$ cat src/rtl/ternary_mac_sequencer.sv
// Sequences one dot-product job on the ternary systolic MAC array. The job runs
// clear -> stream k_len operand beats -> copy accumulators -> frame N_ROWS readout bytes.
module ternary_mac_sequencer #(
  parameter int unsigned K_W    = 8,
  parameter int unsigned N_ROWS = 4,
  localparam int unsigned ROW_W = $clog2(N_ROWS)
) (
  input  logic             clk,
  input  logic             reset,
  input  logic             start,
  input  logic             abort,
  input  logic [K_W-1:0]   k_len,
  input  logic             in_valid,
  output logic             in_ready,
  input  logic [7:0]       in_weights,
  input  logic [7:0]       in_act,
  output logic [7:0]       arr_weights,
  output logic [7:0]       arr_top,
  output logic             arr_reset_acc,
  output logic             arr_copy,
  output logic             arr_restart_q,
  input  logic [7:0]       arr_out,
  output logic             out_valid,
  output logic [ROW_W-1:0] out_row,
  output logic [7:0]       out_data,
  output logic             busy,
  output logic             done,
  output logic             err
);

  typedef enum logic [1:0] {StIdle, StClear, StAccum, StReadout} state_e;

  state_e           state_q;
  logic [K_W-1:0]   cnt_q;
  logic [K_W-1:0]   k_len_q;
  logic [ROW_W-1:0] row_q;

  logic aborting;
  logic beat;
  logic last_beat;
  logic last_row;

  assign aborting  = abort && (state_q != StIdle);
  assign beat      = (state_q == StAccum) && in_valid && !abort;
  assign last_beat = beat && (cnt_q == k_len_q - K_W'(1));
  assign last_row  = (row_q == ROW_W'(N_ROWS - 1));

  always_ff @(posedge clk or posedge reset) begin
    if (reset) begin
      state_q <= StIdle;
      cnt_q   <= '0;
      k_len_q <= '0;
      row_q   <= '0;
    end else if (aborting) begin
      state_q <= StIdle;
      cnt_q   <= '0;
      row_q   <= '0;
    end else begin
      unique case (state_q)
        StIdle: begin
          if (start && (k_len != '0)) begin
            k_len_q <= k_len;
            cnt_q   <= '0;
            state_q <= StClear;
          end
        end
        StClear: state_q <= StAccum;
        StAccum: begin
          if (last_beat) begin
            row_q   <= '0;
            state_q <= StReadout;
          end else if (beat) begin
            cnt_q <= cnt_q + K_W'(1);
          end
        end
        StReadout: begin
          row_q <= row_q + ROW_W'(1);
          if (last_row) begin
            row_q   <= '0;
            state_q <= StIdle;
          end
        end
        default: state_q <= StIdle;
      endcase
    end
  end

  // Array accumulates every cycle, so operands are zeroed unless a beat is accepted.
  // Everything is forced low while reset is held so outputs clear without waiting for an edge.
  always_comb begin
    in_ready      = 1'b0;
    arr_weights   = '0;
    arr_top       = '0;
    arr_reset_acc = 1'b0;
    arr_copy      = 1'b0;
    arr_restart_q = 1'b0;
    out_valid     = 1'b0;
    out_row       = '0;
    out_data      = '0;
    busy          = 1'b0;
    done          = 1'b0;
    err           = 1'b0;
    if (!reset) begin
      in_ready      = (state_q == StAccum) && !abort;
      if (beat) begin
        arr_weights = in_weights;
        arr_top     = in_act;
      end
      arr_reset_acc = (state_q == StClear) || aborting;
      arr_copy      = last_beat;
      arr_restart_q = last_beat;
      out_valid     = (state_q == StReadout) && !abort;
      if (out_valid) begin
        out_row  = row_q;
        out_data = arr_out;
        done     = last_row;
      end
      busy = (state_q != StIdle);
      err  = (state_q == StIdle) && start && (k_len == '0);
    end
  end

endmodule

$ cat config.mk
export PLATFORM = ihp-sg13g2
export DESIGN_NAME = ternary_mac_sequencer
export DESIGN_NICKNAME = d
export VERILOG_FILES = /design/src/rtl/ternary_mac_sequencer.sv
export SDC_FILE = /design/constraint.sdc
export NUM_CORES = 1
export LEC_CHECK = 0
export BUFFER_PORTS_ARGS = -buffer_cell sg13g2_buf_2
export CAP_MARGIN = 20
export CORE_MARGIN = 18
export CORE_UTILIZATION = 53
export CTS_CLUSTER_SIZE = 4
export DETAILED_ROUTE_END_ITERATION = 8
export PLACE_DENSITY_LB_ADDON = 0.3
export SLEW_MARGIN = 5
export SYNTH_ARGS = -nofsm -noshare
export SYNTH_HDL_FRONTEND = slang
export SYNTH_SLANG_ARGS = --single-unit
$ cat constraint.sdc
create_clock -name clk -period 3.5 [get_ports clk]
set_clock_uncertainty 0.05 [all_clocks]
set_input_delay 0.7 -clock clk [delete_from_list [all_inputs] [get_ports clk]]
set_output_delay 0.7 -clock clk [all_outputs]
set_load 0.05 [all_outputs]
==> results of run 1 <==
## worst max path at each step
stage                               end  cells after the start
final                     arr_restart_q                      8
after global routing      arr_restart_q                      8
after CTS                 arr_restart_q                      8
after detailed placement  arr_restart_q                      8
after global placement    arr_restart_q                      8
after floorplan           arr_restart_q                      7
## through the flow
step                std cells  total power [mW]  cell area, µm²
detailed placement        259             0.594            3270
global route              264             0.728            3340
floorplan                 187             0.541            2620
finish                    264             0.691            3340
global placement          259             0.590            3270
CTS                       264             0.693            3340
## Yosys cell counts, drive strengths merged (4+ instances only)
| master | n | share of area |
|---|---|---|
| nor2b | 5 | 0.020 |
| nor4 | 6 | 0.025 |
| inv | 8 | 0.017 |
| nand2b | 9 | 0.033 |
| o21ai | 26 | 0.090 |
| nand3 | 6 | 0.021 |
| buf | 8 | 0.022 |
| nor3 | 9 | 0.037 |
| dfrbpq | 20 | 0.37 |
| mux2 | 8 | 0.055 |
| and2 | 29 | 0.10 |
| or2 | 4 | 0.015 |
| nor2 | 10 | 0.028 |
| nand2 | 14 | 0.040 |
## state kept, by name (all words and copies together), names as in the netlist
register,flops
cnt_q,8
k_len_q,8
row_q,2
state_q,2
## logic make-up after synthesis
family | after synthesis
compound gates | 37
xor+xnor | 6
buf+inv | 16
simple gates | 100
mux | 8
flops | 20
## power by group
group / internal (mW) / switching, mW
registers: 0.371 / 0.0341
clock network: 0.0524 / 0.0451
logic: 0.0869 / 0.101
total: 0.510 / 0.180
## per-layer routing
metal   up-vias  wire length, µm  GRT usage
Metal5        -               24          0
Metal2      670             3560      0.205
Metal4        3              130          0
Metal3       28             2280      0.108
Metal1      814                -          -
## area by class of cell
class	count	share of cell area
inverters	8	0.0130
repair buffers	80	0.212
clock buffers	5	0.0217
flip-flops and latches	20	0.293
multi-input cells	151	0.461
## cells in the final DEF, fill, tap and decap left out
cell,synthesis,layout
buf_2,0,70
and2_1,29,29
o21ai_1,26,26
dfrbpq_1,20,20
nand2_1,13,13
nor2_1,10,10
buf_1,8,10
inv_1,8,8
nand2b_1,8,8
mux2_1,8,8
nor3_1,7,7
nor4_1,6,6
nand3_1,6,6
buf_4,0,5
xnor2_1,3,3
nor2b_1,3,3
a221oi_1,3,3
a21oi_1,3,3
xor2_1,3,3
a21o_1,3,3
or2_1,3,3
nor2b_2,2,2
nor3_2,2,2
or3_1,2,2
a22oi_1,2,2
nand3b_1,2,2
and4_1,2,2
nand2_2,1,1
or2_2,1,1
or4_1,1,1
nand2b_2,1,1
and3_1,1,1
## worst reg2reg max path: stages (launching register included)
cell      delay [ns]
dfrbpq_1        0.23
or3_1           0.22
nor4_1          0.13
a221oi_1        0.07
or4_1           0.24
nor3_2          0.21
buf_1           0.19
o21ai_1         0.09
o21ai_1         0.04
==> flow_metrics.py, run 1 <==
metrics = {
    "synth": {
        "synth-compound-area-share": 0.140,
        "synth_cell_types": 30,
        "yosys_most_used_dff": "dfrbpq_1",
        "synth_seq_area_share": 0.374,
        "synth_simple_gate_area_frac": 0.359,
        "synth_mux_area_frac": 0.0554,
        "syn_nets": 224,
        "synth_warnings": 1,
        "synth_comb_area_leader": "simple AND/OR/NAND/NOR gates",
        "netlist_instances": 187,
        "avgSynthCellArea_um2": 14.0,
        "yosys_register_bits": 20,
        "synth_area_mm2": 0.00262,
        "synth_xor_area_frac": 0.0332,
    },
    "route": {
        "drt_iter0_drc": 92,
        "drcViolationCount": 0,
        "antenna_left": 0,
        "vias_per_cell": 5.74,
        "routedWlPerCell_um": 22.7,
        "drt_pass1_iterations": 4,
        "wirelength_mm": 5.99,
        "vias": 1515,
    },
    "clock_network": {
        "holdBufCountCts": 0,
        "path_clk_slew_ns": 0.04,
        "post_cts_resized": 0,
        "htree_num_levels": 2,
        "clk_path_buf_depth": 2,
        "worstSkewPairLatency_ns": 0.18,
        "cts_sinks": 20,
        "cts-root-buf": "buf_4",
        "numCtsBuffers": 5,
        "cts_tree": "built",
        "cts_setup_buffers": 0,
    },
    "power": {
        "peakVddDrop_mv": 1.22,
        "p_leak_nw": 107,
        "power_density_mw_per_mm2": 207,
    },
    "final_layout": {
        "fin_util": 0.701,
        "multi_input_area_mm2": 0.00154,
        "seq_area_um2": 980,
        "drive_gt1_frac": 0.311,
        "fillCellCount": 249,
        "num-nets-final": 303,
        "synthToLayoutAreaGrowth_pct": 27.5,
        "n_antenna_cell": 0,
    },
    "sta": {
        "fin_hold_ws_ns": 0.276,
        "final_hold_viol_count": 0,
        "setup_ws_ns": 0.929,
        "drv_slew": 0,
        "fmax_mhz": 389,
        "fin_crit_sh": 0.735,
        "fanout_violations": 0,
        "rsz0062_at_grt": "false",
        "setup_viol": 0,
        "fin_crit_ns": 2.57,
        "slew_headroom": 0.868,
        "tightest_slew_ns": 0.330,
        "setup_tns_ns": 0,
    },
    "global_routing": {
        "grt_start_max_net_pins": 9,
        "grt_first_pass_wirelength_mm": 9.32,
        "grt_pass1_vias": 1487,
        "antenna_found_initial": 0,
        "grt_overflow_total": 0,
        "grt_util_all_layers": 0.0753,
    },
    "floorplanning": {
        "fp-row-count": 18,
        "io_pins": 71,
        "die-height_um": 106,
        "die_x_um": 106,
        "start_util": 0.550,
        "core_area_mm2": 0.00477,
        "nWellTaps": 0,
        "die_area_mm2": 0.0113,
    },
    "worst_setup_path": {
        "ff2ff_path_depth": 8,
        "crit_buf_inv": 2,
        "cp-startpoint": "abort",
        "end_kind": "output port",
        "critPathMaxStageDelay_ns": 0.24,
        "cpLargestDelayFamily": "simple AND/OR/NAND/NOR gates",
        "r2r-end": "cnt_q[2]",
        "crit_arrival_ns": 1.82,
        "r2r_start": "k_len_q[1]",
        "critPathSlowestCell": "or4_1",
        "reg2reg_slack_ns": 1.89,
        "criticalPathCategory": "in -> out",
        "worstPathCellList": "buf_2 -> nor2b_2 -> nor2b_2 -> nand2_2 -> or4_1 -> or3_1 -> nor2_1 -> buf_2",
        "critPathLaunchType": "primary input",
        "crit_fanout": 6,
        "required_ns": 2.75,
    },
    "flow_run": {
        "max_cap_viol_count": 0,
    },
    "min_path": {
        "hp-start": "cnt_q[3]",
        "worstHoldPathCells": 2,
        "whs_endpoint": "cnt_q[3]",
        "hp-class": "reg -> reg",
    },
    "placed_design": {
        "hpwlAfterDp_mm": 5.07,
        "place.gp.congestion": 0.487,
        "port-buffer-count": 70,
        "dp_slack_ns": 0.936,
    },
    "run_status": {
        "run_status": "finished clean",
    },
}
(Power assumes the default switching activity.)
==> run 2, diff against run 1 <==
--- a/config.mk
+++ b/config.mk
@@ -8,7 +8,7 @@
 export BUFFER_PORTS_ARGS = -buffer_cell sg13g2_buf_2
 export CAP_MARGIN = 20
 export CORE_MARGIN = 18
-export CORE_UTILIZATION = 53
+export CORE_UTILIZATION = 45
 export CTS_CLUSTER_SIZE = 4
 export DETAILED_ROUTE_END_ITERATION = 8
 export PLACE_DENSITY_LB_ADDON = 0.3
==> constraint.sdc (replaced) <==
create_clock -name clk -period 2.1 [get_ports clk]
set_clock_uncertainty 0.05 [all_clocks]
set_input_delay 0.42 -clock clk [delete_from_list [all_inputs] [get_ports clk]]
set_output_delay 0.42 -clock clk [all_outputs]
set_load 0.05 [all_outputs]
==> run 2 against run 1 <==
Wire length grew 3.0%. Non-clock buffer count grew 2. Sequential cell count did not move. First-iteration DRC count decreased by 38%. Count of clock-buffer cells in the layout stayed put. Total power rose by 68%. Combinational power up 68%. Design area increased by 1.4%. Cell count grew 0.76%. Sequential power up 68%. Global-route usage shrank 0.54 points. Critical path depth is the same.
==> flow_metrics.py, run 2 (synthesized netlist as in run 1, its figures left out) <==
metrics = {
    "final_layout": {
        "fillCellCount": 291,
        "n_antenna_cell": 0,
        "final_cell_mix": "buf_2, and2_1, o21ai_1",
        "reg_top3": "cnt_q: 8 flops, k_len_q: 8 flops",
        "synthToLayoutAreaGrowth_pct": 29.3,
        "num-nets-final": 305,
        "final_common_cell": "buf_2",
        "drive_gt1_frac": 0.320,
    },
    "floorplanning": {
        "start_util": 0.481,
        "die-height_um": 112,
        "die_area_mm2": 0.0126,
        "core_area_mm2": 0.00545,
        "io_pins": 71,
        "fp-row-count": 19,
        "die_x_um": 112,
        "nWellTaps": 0,
    },
    "clock_network": {
        "cts-root-buf": "buf_4",
        "numCtsBuffers": 5,
        "path_clk_slew_ns": 0.04,
        "cts_tree": "built",
        "htree_num_levels": 2,
        "cts_sinks": 20,
        "clk_path_buf_depth": 2,
        "worstSkewPairLatency_ns": 0.19,
    },
    "worst_setup_path": {
        "crit_fanout": 6,
        "crit_arrival_ns": 1.52,
        "end_kind": "output port",
        "critPathLaunchType": "primary input",
        "criticalPathCategory": "in -> out",
        "required_ns": 1.63,
    },
    "placed_design": {
        "hpwlAfterDp_mm": 5.19,
        "port-buffer-count": 70,
        "place.gp.congestion": 0.618,
    },
    "global_routing": {
        "grt_util_all_layers": 0.0699,
        "grt_start_max_net_pins": 9,
        "grt_overflow_total": 0,
        "use_metal4": 0,
        "grt_pass1_vias": 1555,
        "antenna_found_initial": 0,
        "grt_first_pass_wirelength_mm": 9.60,
        "metal2_usage": 0.145,
        "grtUsagemetal3": 0.135,
        "gr-max-usage-layer": "Metal2",
    },
    "sta": {
        "fin_crit_sh": 0.950,
        "drv_slew": 0,
        "fmax_mhz": 501,
        "slew_headroom": 0.872,
        "fanout_violations": 0,
        "setup_viol": 0,
        "fin_crit_ns": 1.99,
        "setup_tns_ns": 0,
        "final_hold_viol_count": 0,
        "rsz0062_at_grt": "false",
        "tightest_slew_ns": 0.320,
    },
    "route": {
        "drcViolationCount": 0,
        "routedWlPerCell_um": 23.2,
        "drt_pass1_iterations": 4,
        "antenna_left": 0,
        "wirelength_mm": 6.17,
        "vias_per_cell": 5.61,
        "drt_iter0_drc": 57,
        "vias": 1492,
    },
    "power": {
        "peakVddDrop_mv": 2.53,
        "power_density_mw_per_mm2": 342,
        "total_power_mw": 1.16,
        "p_leak_nw": 150,
    },
    "min_path": {
        "hp-class": "reg -> reg",
    },
    "run_status": {
        "run_status": "finished clean",
    },
    "flow_run": {
        "max_cap_viol_count": 0,
    },
}
-- run 2: cell types whose count changed in the layout (fill, tap and decap cells not counted), sizes merged --
cell | before | now
buf | 85 | 87
-- run 2: power by group --
part / internal [mW] / switching [mW] / total [mW]
registers: 0.619 / 0.0597 / 0.679
clock network: 0.0873 / 0.0790 / 0.166
logic: 0.148 / 0.168 / 0.316
-- run 2: final cells by class --
type                    count  area (µm²)  area share
clock buffers               5        72.6      0.0214
inverters                   8        43.5      0.0128
multi-input cells         151        1540       0.455
flip-flops and latches     20         982       0.289
repair buffers             82         749       0.221
-- run 2: per-stage QoR --
step / hold slack, ns / instances / utilization / cell area [µm²] / setup slack [ns]
after global routing: 0.303 / 266 / 0.623 / 3390 / 0.00733
after detailed placement: 0.265 / 259 / 0.604 / 3290 / 0.0958
after CTS: 0.275 / 264 / 0.618 / 3360 / 0.0594
final: 0.268 / 266 / 0.623 / 3390 / 0.106
after global placement: 0.253 / 259 / 0.604 / 3290 / 0.151
after floorplan: 0.238 / 187 / - / 2630 / 0.0524
-- run 2: final timing paths --
check,cells after the start,end,slack (ns),startpoint
setup / recovery,8,arr_restart_q,0.11,abort
hold / removal,2,cnt_q[7],0.27,cnt_q[7]
setup reg to reg,8,cnt_q[5],0.52,k_len_q[1]
hold reg to reg,2,cnt_q[7],0.27,cnt_q[7]
max in group asynchronous,3,k_len_q[5],1.11,reset
min in group asynchronous,2,state_q[0],0.62,reset
-- run 2: metal layers --
layer   share of wire  up-vias  wire (µm)
Metal4          0.017        0        105
Metal2           0.43      642       2630
Metal3           0.56       26       3440
Metal5              0        -          0
Metal1              -      824          -
-- run 2: worst max-delay path, cell delays in order --
cell and delay, ns:
buf_2 0.09, nor2b_2 0.08, nor2b_2 0.16, nand2_2 0.10
or4_1 0.24, or3_1 0.20, nor2_2 0.09, buf_4 0.14
-- run 2: timing repair --
item                                    4_1_cts  5_1_grt
endpoints found under the hold margin         0        0
setup buffers                                 0        2
endpoints found under the setup margin        0       10
hold buffers                                  0        0
gates resized for setup                       0        3
